--- src/rtl/vga_plot_arbiter.sv ---
// vga_plot_arbiter: shares the VGA adapter plot port between NREQ pixel writers.
// Round-robin, burst-locked grants with an optional per-grant beat limit, plus a
// built-in full-screen clear engine that sweeps SCR_W x SCR_H pixels in one colour.
module vga_plot_arbiter #(
  parameter int unsigned NREQ      = 3,
  parameter int unsigned MAX_BURST = 0,
  parameter int unsigned SCR_W     = 160,
  parameter int unsigned SCR_H     = 120
) (
  input  logic              clk,
  input  logic              rst,
  input  logic [NREQ-1:0]   req,
  output logic [NREQ-1:0]   gnt,
  input  logic [NREQ*8-1:0] x_in,
  input  logic [NREQ*7-1:0] y_in,
  input  logic [NREQ*3-1:0] colour_in,
  input  logic [NREQ-1:0]   plot_in,
  input  logic              clr_start,
  input  logic [2:0]        clr_colour,
  output logic              clr_busy,
  output logic              clr_done,
  output logic [7:0]        vga_x,
  output logic [6:0]        vga_y,
  output logic [2:0]        vga_colour,
  output logic              vga_plot
);

  localparam int unsigned PtrW = (NREQ > 1) ? $clog2(NREQ) : 1;

  localparam logic [1:0] StIdle  = 2'd0;
  localparam logic [1:0] StGrant = 2'd1;
  localparam logic [1:0] StClear = 2'd2;

  localparam logic [7:0]  XLast     = 8'(SCR_W - 1);
  localparam logic [6:0]  YLast     = 7'(SCR_H - 1);
  localparam bit          BurstLim  = (MAX_BURST != 0);
  // Only meaningful when BurstLim is set; guarded to avoid an underflowed constant.
  localparam logic [15:0] BurstLast = (MAX_BURST == 0) ? 16'd0 : 16'(MAX_BURST - 1);

  logic [1:0]      state_q, state_d;
  logic [NREQ-1:0] gnt_q, gnt_d;
  logic [PtrW-1:0] gidx_q, gidx_d;
  logic [PtrW-1:0] rr_q, rr_d;
  logic [15:0]     burst_q, burst_d;
  logic            pend_q, pend_d;
  logic [2:0]      ccol_q, ccol_d;
  logic [7:0]      cx_q, cx_d;
  logic [6:0]      cy_q, cy_d;
  logic            done_q, done_d;

  logic            pick_valid;
  logic [PtrW-1:0] pick_idx;
  logic [PtrW-1:0] cand_idx;
  int unsigned     cand;
  logic            burst_exit;

  // Round-robin search: first asserted request at or after rr_q, wrapping modulo NREQ.
  always_comb begin
    pick_valid = 1'b0;
    pick_idx   = '0;
    cand       = 0;
    cand_idx   = '0;
    for (int unsigned i = 0; i < NREQ; i++) begin
      cand = 32'(rr_q) + i;
      if (cand >= NREQ) begin
        cand = cand - NREQ;
      end
      cand_idx = PtrW'(cand);
      if (!pick_valid && req[cand_idx]) begin
        pick_valid = 1'b1;
        pick_idx   = cand_idx;
      end
    end
  end

  // A burst ends when the owner drops req or the last allowed beat is reached.
  always_comb begin
    burst_exit = !req[gidx_q];
    if (BurstLim && (burst_q == BurstLast)) begin
      burst_exit = 1'b1;
    end
  end

  // Next-state logic for the arbiter FSM, burst counter and clear engine.
  always_comb begin
    state_d = state_q;
    gnt_d   = gnt_q;
    gidx_d  = gidx_q;
    rr_d    = rr_q;
    burst_d = burst_q;
    pend_d  = pend_q;
    ccol_d  = ccol_q;
    cx_d    = cx_q;
    cy_d    = cy_q;
    done_d  = 1'b0;

    // A new clear request is only accepted when none is pending or running, so
    // the latched colour cannot change underneath an active sweep.
    if ((state_q != StClear) && !pend_q && clr_start) begin
      pend_d = 1'b1;
      ccol_d = clr_colour;
    end

    case (state_q)
      StIdle: begin
        if (pend_q) begin
          state_d = StClear;
          cx_d    = '0;
          cy_d    = '0;
        end else if (pick_valid) begin
          state_d = StGrant;
          gnt_d   = NREQ'(1) << pick_idx;
          gidx_d  = pick_idx;
          burst_d = '0;
        end
      end

      StGrant: begin
        if (burst_exit) begin
          state_d = StIdle;
          gnt_d   = '0;
          rr_d    = (gidx_q == PtrW'(NREQ - 1)) ? '0 : gidx_q + 1'b1;
        end else if (burst_q != 16'hFFFF) begin
          burst_d = burst_q + 16'd1;
        end
      end

      StClear: begin
        if (cx_q == XLast) begin
          cx_d = '0;
          if (cy_q == YLast) begin
            cy_d    = '0;
            state_d = StIdle;
            pend_d  = 1'b0;
            done_d  = 1'b1;
          end else begin
            cy_d = cy_q + 7'd1;
          end
        end else begin
          cx_d = cx_q + 8'd1;
        end
      end

      default: begin
        state_d = StIdle;
        gnt_d   = '0;
      end
    endcase
  end

  // State registers with synchronous active-high reset.
  always_ff @(posedge clk) begin
    if (rst) begin
      state_q <= StIdle;
      gnt_q   <= '0;
      gidx_q  <= '0;
      rr_q    <= '0;
      burst_q <= '0;
      pend_q  <= 1'b0;
      ccol_q  <= '0;
      cx_q    <= '0;
      cy_q    <= '0;
      done_q  <= 1'b0;
    end else begin
      state_q <= state_d;
      gnt_q   <= gnt_d;
      gidx_q  <= gidx_d;
      rr_q    <= rr_d;
      burst_q <= burst_d;
      pend_q  <= pend_d;
      ccol_q  <= ccol_d;
      cx_q    <= cx_d;
      cy_q    <= cy_d;
      done_q  <= done_d;
    end
  end

  // Adapter port mux: zero-latency pass-through of the granted slice, or the sweep.
  always_comb begin
    vga_x      = '0;
    vga_y      = '0;
    vga_colour = '0;
    vga_plot   = 1'b0;
    case (state_q)
      StGrant: begin
        vga_x      = x_in[8*gidx_q +: 8];
        vga_y      = y_in[7*gidx_q +: 7];
        vga_colour = colour_in[3*gidx_q +: 3];
        vga_plot   = plot_in[gidx_q] & req[gidx_q];
      end
      StClear: begin
        vga_x      = cx_q;
        vga_y      = cy_q;
        vga_colour = ccol_q;
        vga_plot   = 1'b1;
      end
      default: begin
        vga_plot = 1'b0;
      end
    endcase
  end

  assign gnt      = gnt_q;
  assign clr_busy = pend_q;
  assign clr_done = done_q;

endmodule

--- config.mk ---
export PLATFORM = ihp-sg13g2
export DESIGN_NAME = vga_plot_arbiter
export DESIGN_NICKNAME = d
export VERILOG_FILES = /design/src/rtl/vga_plot_arbiter.sv
export SDC_FILE = /design/constraint.sdc
export NUM_CORES = 1
export LEC_CHECK = 0
export ABC_AREA = 1
export BUFFER_PORTS_ARGS = -buffer_cell sg13g2_buf_2
export CAP_MARGIN = 10
export CELL_PAD_IN_SITES_DETAIL_PLACEMENT = 0
export CELL_PAD_IN_SITES_GLOBAL_PLACEMENT = 1
export CORE_ASPECT_RATIO = 0.9
export CORE_UTILIZATION = 34
export CTS_BUF_LIST = sg13g2_buf_4 sg13g2_buf_8
export DETAILED_ROUTE_END_ITERATION = 10
export GPL_ROUTABILITY_DRIVEN = 1
export PLACE_DENSITY = 0.88
export SETUP_SLACK_MARGIN = 0.5
export SLEW_MARGIN = 20
export SYNTH_ARGS = -nofsm -noshare
export SYNTH_HDL_FRONTEND = slang
export SYNTH_SLANG_ARGS = --single-unit
--- constraint.sdc ---
create_clock -name clk -period 1.3 [get_ports clk]
set_clock_uncertainty 0.2 [all_clocks]
set_input_delay 0.065 -clock clk [delete_from_list [all_inputs] [get_ports clk]]
set_output_delay 0.065 -clock clk [all_outputs]
set_load 0.05 [all_outputs]
==> results.md, run 1 <==
* Hold-critical path depth at 2
* Die Ht at approximately 140 um
* Tapcells at 0
* Failing checks: negative hold slack, negative setup slack
* Final core utilization at 61.3%
* First-pass DRT Iterations at 4
* Reg area at about 1400 sq um
* Status: finished with violations
* Synth Flop Type: dfrbpq_1
* CTS tree: built
* Via density at about 5.5
* Vias in the first global route at 2,912
* Diodes inserted at 0
* Filler cell count at 569
* WP data required at roughly 1.0 ns
* Port Buf Inserts at between 80 and 90
* DR WL/cell at 23.6 um
* Clock slew at reported path FFs at 0.04 ns
* DRC at 0
* Worst r2r path cells at 11
* Power per cell area at 443 nW/um^2
* Reg2Reg Setup Slack at -0.09 ns
* VDD IR max at 5.40 mV
* Area leader, netlist: dfrbpq_1
* Row count at 26
* Max-fanout violation count at 0
* P_leak at around 320 nW
* Number of I/O pins at 90
* Simple-Gate Fraction of Synth Area at between 30% and 40%
* Critical setup path kind: reg -> out
* Metal2 Routed Length at between 6 and 7 mm
* Clock Latency Late Sink at 0.22 ns
* Number of CTS-inserted buffers at 9
* RePlAce Congestion at 0.471
* Hold WS at -0.132 ns
* # hold bufs at CTS at 4
* Flip-flop and latch count after synthesis at 29
* Die area at just over 20,000 sq um
* Metal4 Wirelength at roughly 960 um
* Dpl cell area at 5180 sq um
* GR Overflow Total at 0
* Share of cells above drive strength 1 at 44.6%
* Area grow syn2layout at 73.8%
* Post-DP HPWL at about 9 mm
* Avg Cell Area, Syn at around 12 sq um
* Die X at between 100 and 150 um
* Pre-CTS WS at -0.00388 ns
* Initial Utilization at a little over a third
* Clk sinks at 29
* Power, Total at 2.98 mW
* Detail Route Antenna Nets at 0
* First-pass GRT wire length at approximately 19 mm
* Antenna violations before repair at 0
* Final setup fails at 34
* CP startpoint kind: flop
* Share of the synthesized area in the top cell type at between 30% and 40%
* Slew margin rel. at roughly nine tenths
* XOR/XNOR Fraction of Synth Area at less than 1%
* F_max at slightly above 0.7 GHz
* Setup ws final at -0.0958 ns
* Synth warn at 1
* Multi-input gate area at about 2500 sq um
* Top area cells in the synthesized netlist: dfrbpq_1 37%, nand2_1 19%, o21ai_1 7.3%
* Post-Syn Area at a little under 4000 sq um
* Initial DRC count at roughly 250
* Final min period at ~1.4 ns
* Final #Nets at 619
* Core area at ~11,000 sq um
* Count of different cell masters after synthesis at 25
* Fin. max-slew vios at 0
* Worst-path fanout max at 4
* RSZ-0062 raised after global routing: true
* MaxCap Viol Count at 0
* Post-synthesis sequential area ratio at 36.7%
* Combinational family with the most area after synthesis: simple AND/OR/NAND/NOR gates
* DR WL Metal3 at roughly 5.3 mm
* Mux cell area share after synthesis at 0%
* Post-synth top cells: 102 x nand2_1, 39 x inv_1, 31 x o21ai_1, 29 x dfrbpq_1, 27 x a21oi_1
* H-tree depth at 3
* Total Routed Length at around 13 mm
* HP Class: in -> reg
* CTS Buffer Depth at 2
* Critical Path End Type: primary output
* Largest net degree at the start of global routing at 9
* Global Route Usage Sum at roughly 8.4%
* Most common cell in the netlist: nand2_1
* Via Count at approximately 3,100
* Top Layer Used: Metal5
* Post-Syn Instances at roughly 330
* Final hold vios at 6
* Clock root buffer: buf_4
* Least-Margin Pin Slew at between 0.2 and 0.3 ns
* Finished Cell Area at just under 7000 sq um
* WP data arrival at 1.13 ns
* Compound-Gate Fraction of Synth Area at between 10% and 20%
* Period utilization at 107%
## final timing paths
path,to,from
setup / recovery,vga_plot,gidx_q[1]
hold / removal,cx_q[1],rst
setup reg to reg,cy_q[6],cx_q[1]
hold reg to reg,ccol_q[0],ccol_q[0]
## worst max-delay path, stage by stage, from the launching register on
cell and delay, ns:
dfrbpq_2 0.20, buf_1 0.08, nor2b_2 0.07, a22oi_1 0.07, o21ai_1 0.08, nand2_2 0.09, buf_1 0.08, a22oi_1 0.12
buf_8 0.13
## flip-flops by register name, indices dropped and copies added, names as in the netlist
| name | count |
|---|---|
| ccol_q | 3 |
| clr_busy | 1 |
| clr_done | 1 |
| cx_q | 8 |
| cy_q | 7 |
| gidx_q | 2 |
| gnt | 3 |
| rr_q | 2 |
| state_q | 2 |
## what timing repair did
| action | 4_1_cts | 5_1_grt |
|---|---|---|
| resized for setup | 107 | 41 |
| setup buffers | 49 | 18 |
| hold endpoints to repair | 9 | 6 |
| pin swaps | 32 | 29 |
| setup endpoints to repair | 53 | 53 |
## layer usage
metal	track usage, %	up-vias
Metal1	-	1517
Metal2	23.0	1414
Metal3	12.0	141
Metal4	0.119	2
Metal5	0	-
## cells by family (layout without fill, tap and decap cells)
family | Yosys count | after routing
compound gates | 63 | 63
other cells | 1 | 29
buf+inv | 53 | 250
simple gates | 186 | 186
xor+xnor | 1 | 1
flops | 29 | 29
## stage by stage
stage	instances	TNS, ns
final	558	-2.09
after floorplan	361	0
after CTS	540	-1.40
after detailed placement	471	-0.00388
after global routing	558	-4.89
after global placement	471	0
## cell usage in the layout (no fill, tap or decap), types with 14 or more instances in the layout
cell type,n
buf_2,82
dfrbpq_1,14
nand2_1,75
buf_1,62
dfrbpq_2,15
nand2_2,33
a21oi_2,16
nor2_2,18
nand3_1,23
buf_4,29
inv_1,36
o21ai_1,31
tiehi,29
buf_8,23
## cell type report
| cell class | instances | area share (%) |
|---|---|---|
| Multi-Input combinational cell | 250 | 36.6 |
| Timing Repair Buffer | 193 | 32.4 |
| Sequential cell | 29 | 21.5 |
| Inverter | 41 | 3.85 |
| Tie cell | 29 | 3.13 |
| Clock buffer | 9 | 1.94 |
| Clock inverter | 7 | 0.566 |
## where the power goes
group          internal (mW)  switching, mW
clock network          0.269          0.250
logic                  0.542          0.610
registers               1.28         0.0279
total                   2.09          0.888
Power figures use the tool's default switching activity.
==> run 2: changes to the inputs <==
--- a/config.mk
+++ b/config.mk
@@ -16,7 +16,7 @@
 export DETAILED_ROUTE_END_ITERATION = 10
 export GPL_ROUTABILITY_DRIVEN = 1
 export PLACE_DENSITY = 0.88
-export SETUP_SLACK_MARGIN = 0.5
+export SETUP_SLACK_MARGIN = 0.15
 export SLEW_MARGIN = 20
 export SYNTH_ARGS = -nofsm -noshare
 export SYNTH_HDL_FRONTEND = slang
==> run 2 against run 1 <==
The flow finishes with violations (negative setup slack). Clock power barely moved. Final area down 6.6%. Utilization down 4.1 points. Critical path depth rose by 1. Combinational power shrank 13%.
==> results.md, run 2 (synthesized netlist as in run 1, its figures left out) <==
* Clock root buffer: buf_4
* GR Overflow Total at 0
* RSZ-0062 raised after global routing: true
* Diodes inserted at 0
* First-pass GRT wire length at 18.0 mm
* Area grow syn2layout at 62.3%
* Dpl cell area at a little over 5000 sq um
* # placed instances at 476
* Hold Path Sink: gnt[0]
* Final non-filler cell total at between 500 and 600
* Period utilization at 109%
* First-pass DRT Iterations at 4
* Initial Utilization at 35.2%
* Biggest register: cx_q
* CP max stage cell: dfrbpq_2
* Power per cell area at approximately 450 nW/um^2
* Number of CTS-inserted buffers at 9
* Clock slew at reported path FFs at approximately 0.040 ns
* CTS Buffer Depth at 2
* Detail Route Antenna Nets at 0
* Critical Path End Type: primary output
* Number of I/O pins at 90
* Hold path start: req[2]
* P_leak at ~330 nW
* Clk sinks at 29
* Final setup fails at 30
* Final hold vios at 0
* Setup_tns at -1.88 ns
* DR WL/cell at ~22 um
* Die Ht at ~140 um
* R2R Path End: cy_q[0]
* Final min period at 1.42 ns
* Slew margin rel. at about nine tenths
* Crit path largest cell delay at around 0.21 ns
* Total Routed Length at 12.2 mm
* Largest registers: cx_q x8, cy_q x7
* H-tree depth at 3
* Share of cells above drive strength 1 at about two fifths
* CP startpoint kind: flop
* Finished Cell Area at around 6300 sq um
* Max FFs per register at 8
* Post-DP HPWL at between 9 and 10 mm
* Failing checks: negative setup slack
* CTS tree: built
* Reg2Reg Setup Slack at -0.05 ns
* Via density at 5.32
* RePlAce Congestion at around 0.46
* MaxCap Viol Count at 0
* HP Class: in -> reg
* R2R Path Start: cx_q[0]
* Port Buf Inserts at 89
* Final #Nets at 603
* Most frequent cells in the layout: 84 x buf_2, 79 x nand2_1, 55 x buf_1
* Hold-critical path depth at 6
* Fin. max-slew vios at 0
* Most common cell after layout, fill and taps aside: buf_2
* Initial DRC count at about 250
* Critical setup path kind: reg -> out
* Antenna violations before repair at 0
* WP data required at 1.03 ns
* Max-fanout violation count at 0
* Die area at 20,100 sq um
* Core area at about 11,000 sq um
* Row count at 26
* Tapcells at 0
* Filler cell count at approximately 650
* Worst Setup SP: gidx_q[1]
* Worst r2r path cells at 11
* Via Count at ~2,900
* CP most frequent cell: nand2_1
* Global Route Usage Sum at roughly 8.1%
* Worst-path fanout max at 5
* Largest net degree at the start of global routing at 9
* CP cell instances: inv_1, nor2_2, buf_8, buf_1, nand2_1, nand3_1, nand2_1, o21ai_1, buf_4
* F_max at 0.706 GHz
* DRC at 0
* Setup ws final at -0.116 ns
* WP data arrival at approximately 1.2 ns
* Die X at ~150 um
* Status: finished with violations
* Least-Margin Pin Slew at about 0.23 ns
* Clock Latency Late Sink at roughly 0.23 ns
* Vias in the first global route at about 2,800
* VDD IR max at about 4.4 mV
## run 2: worst max path at each step
stage	depth (start not counted)	slack [ns]	to
after floorplan	10	0.08	cy_q[6]
after global placement	9	0.01	vga_x[7]
after detailed placement	10	-0.03	cy_q[6]
after CTS	8	-0.12	vga_y[1]
after global routing	8	-0.22	vga_y[4]
final	9	-0.12	vga_y[5]
## run 2: worst max-delay path, delay by kind of cell (launching register included)
family | cells | cell delay (ns)
AND/OR/NAND/NOR | 4 | 0.25
flip-flops | 1 | 0.21
buffers and inverters | 4 | 0.40
AO/OA/AOI/OAI | 1 | 0.07
## run 2: area by class of cell
| class | instances | area (sq um) | share of cell area, % |
|---|---|---|---|
| Inverter | 41 | 256 | 4.07 |
| Timing Repair Buffer | 177 | 1840 | 29.3 |
| Clock buffer | 9 | 131 | 2.08 |
| Sequential cell | 29 | 1440 | 22.9 |
| Clock inverter | 7 | 38.1 | 0.606 |
| Tie cell | 29 | 210 | 3.35 |
| Multi-Input combinational cell | 250 | 2370 | 37.7 |
## run 2: metrics by stage
step / worst slack, ns / utilization [%] / total power [mW] / hold WS [ns]
after floorplan: 0.0813 / - / 1.79 / -0.0787
after global placement: 0.0130 / 47.1 / 2.05 / 0.0743
after detailed placement: -0.0252 / 47.1 / 2.06 / 0.0814
after CTS: -0.123 / 55.0 / 2.75 / 0.0170
after global routing: -0.219 / 57.2 / 2.97 / 0.0713
final: -0.116 / 57.2 / 2.83 / 0.0553
## run 2: per-layer routing
layer | vias to the layer above | share of wire, % | track usage (%) | wire, um
Metal1 | 1491 | - | - | -
Metal2 | 1272 | 52 | 21.7 | 6330
Metal3 | 116 | 42 | 12.0 | 5080
Metal4 | 4 | 6.0 | 0.0950 | 737
Metal5 | - | 0.31 | 0 | 38
## run 2: power by group
part           switching [mW]  internal, mW  total (mW)
sequential             0.0267          1.28        1.31
clock                   0.251         0.269       0.520
combinational           0.566         0.435        1.00
total                   0.843          1.98        2.83
## run 2: what timing repair did
item / in CTS / in global routing
hold endpoints to repair: 16 / 0
setup buffers: 28 / 17
setup endpoints to repair: 46 / 47
pin swaps: 22 / 21
gates resized for setup: 75 / 33
hold buffers: 5 / 0
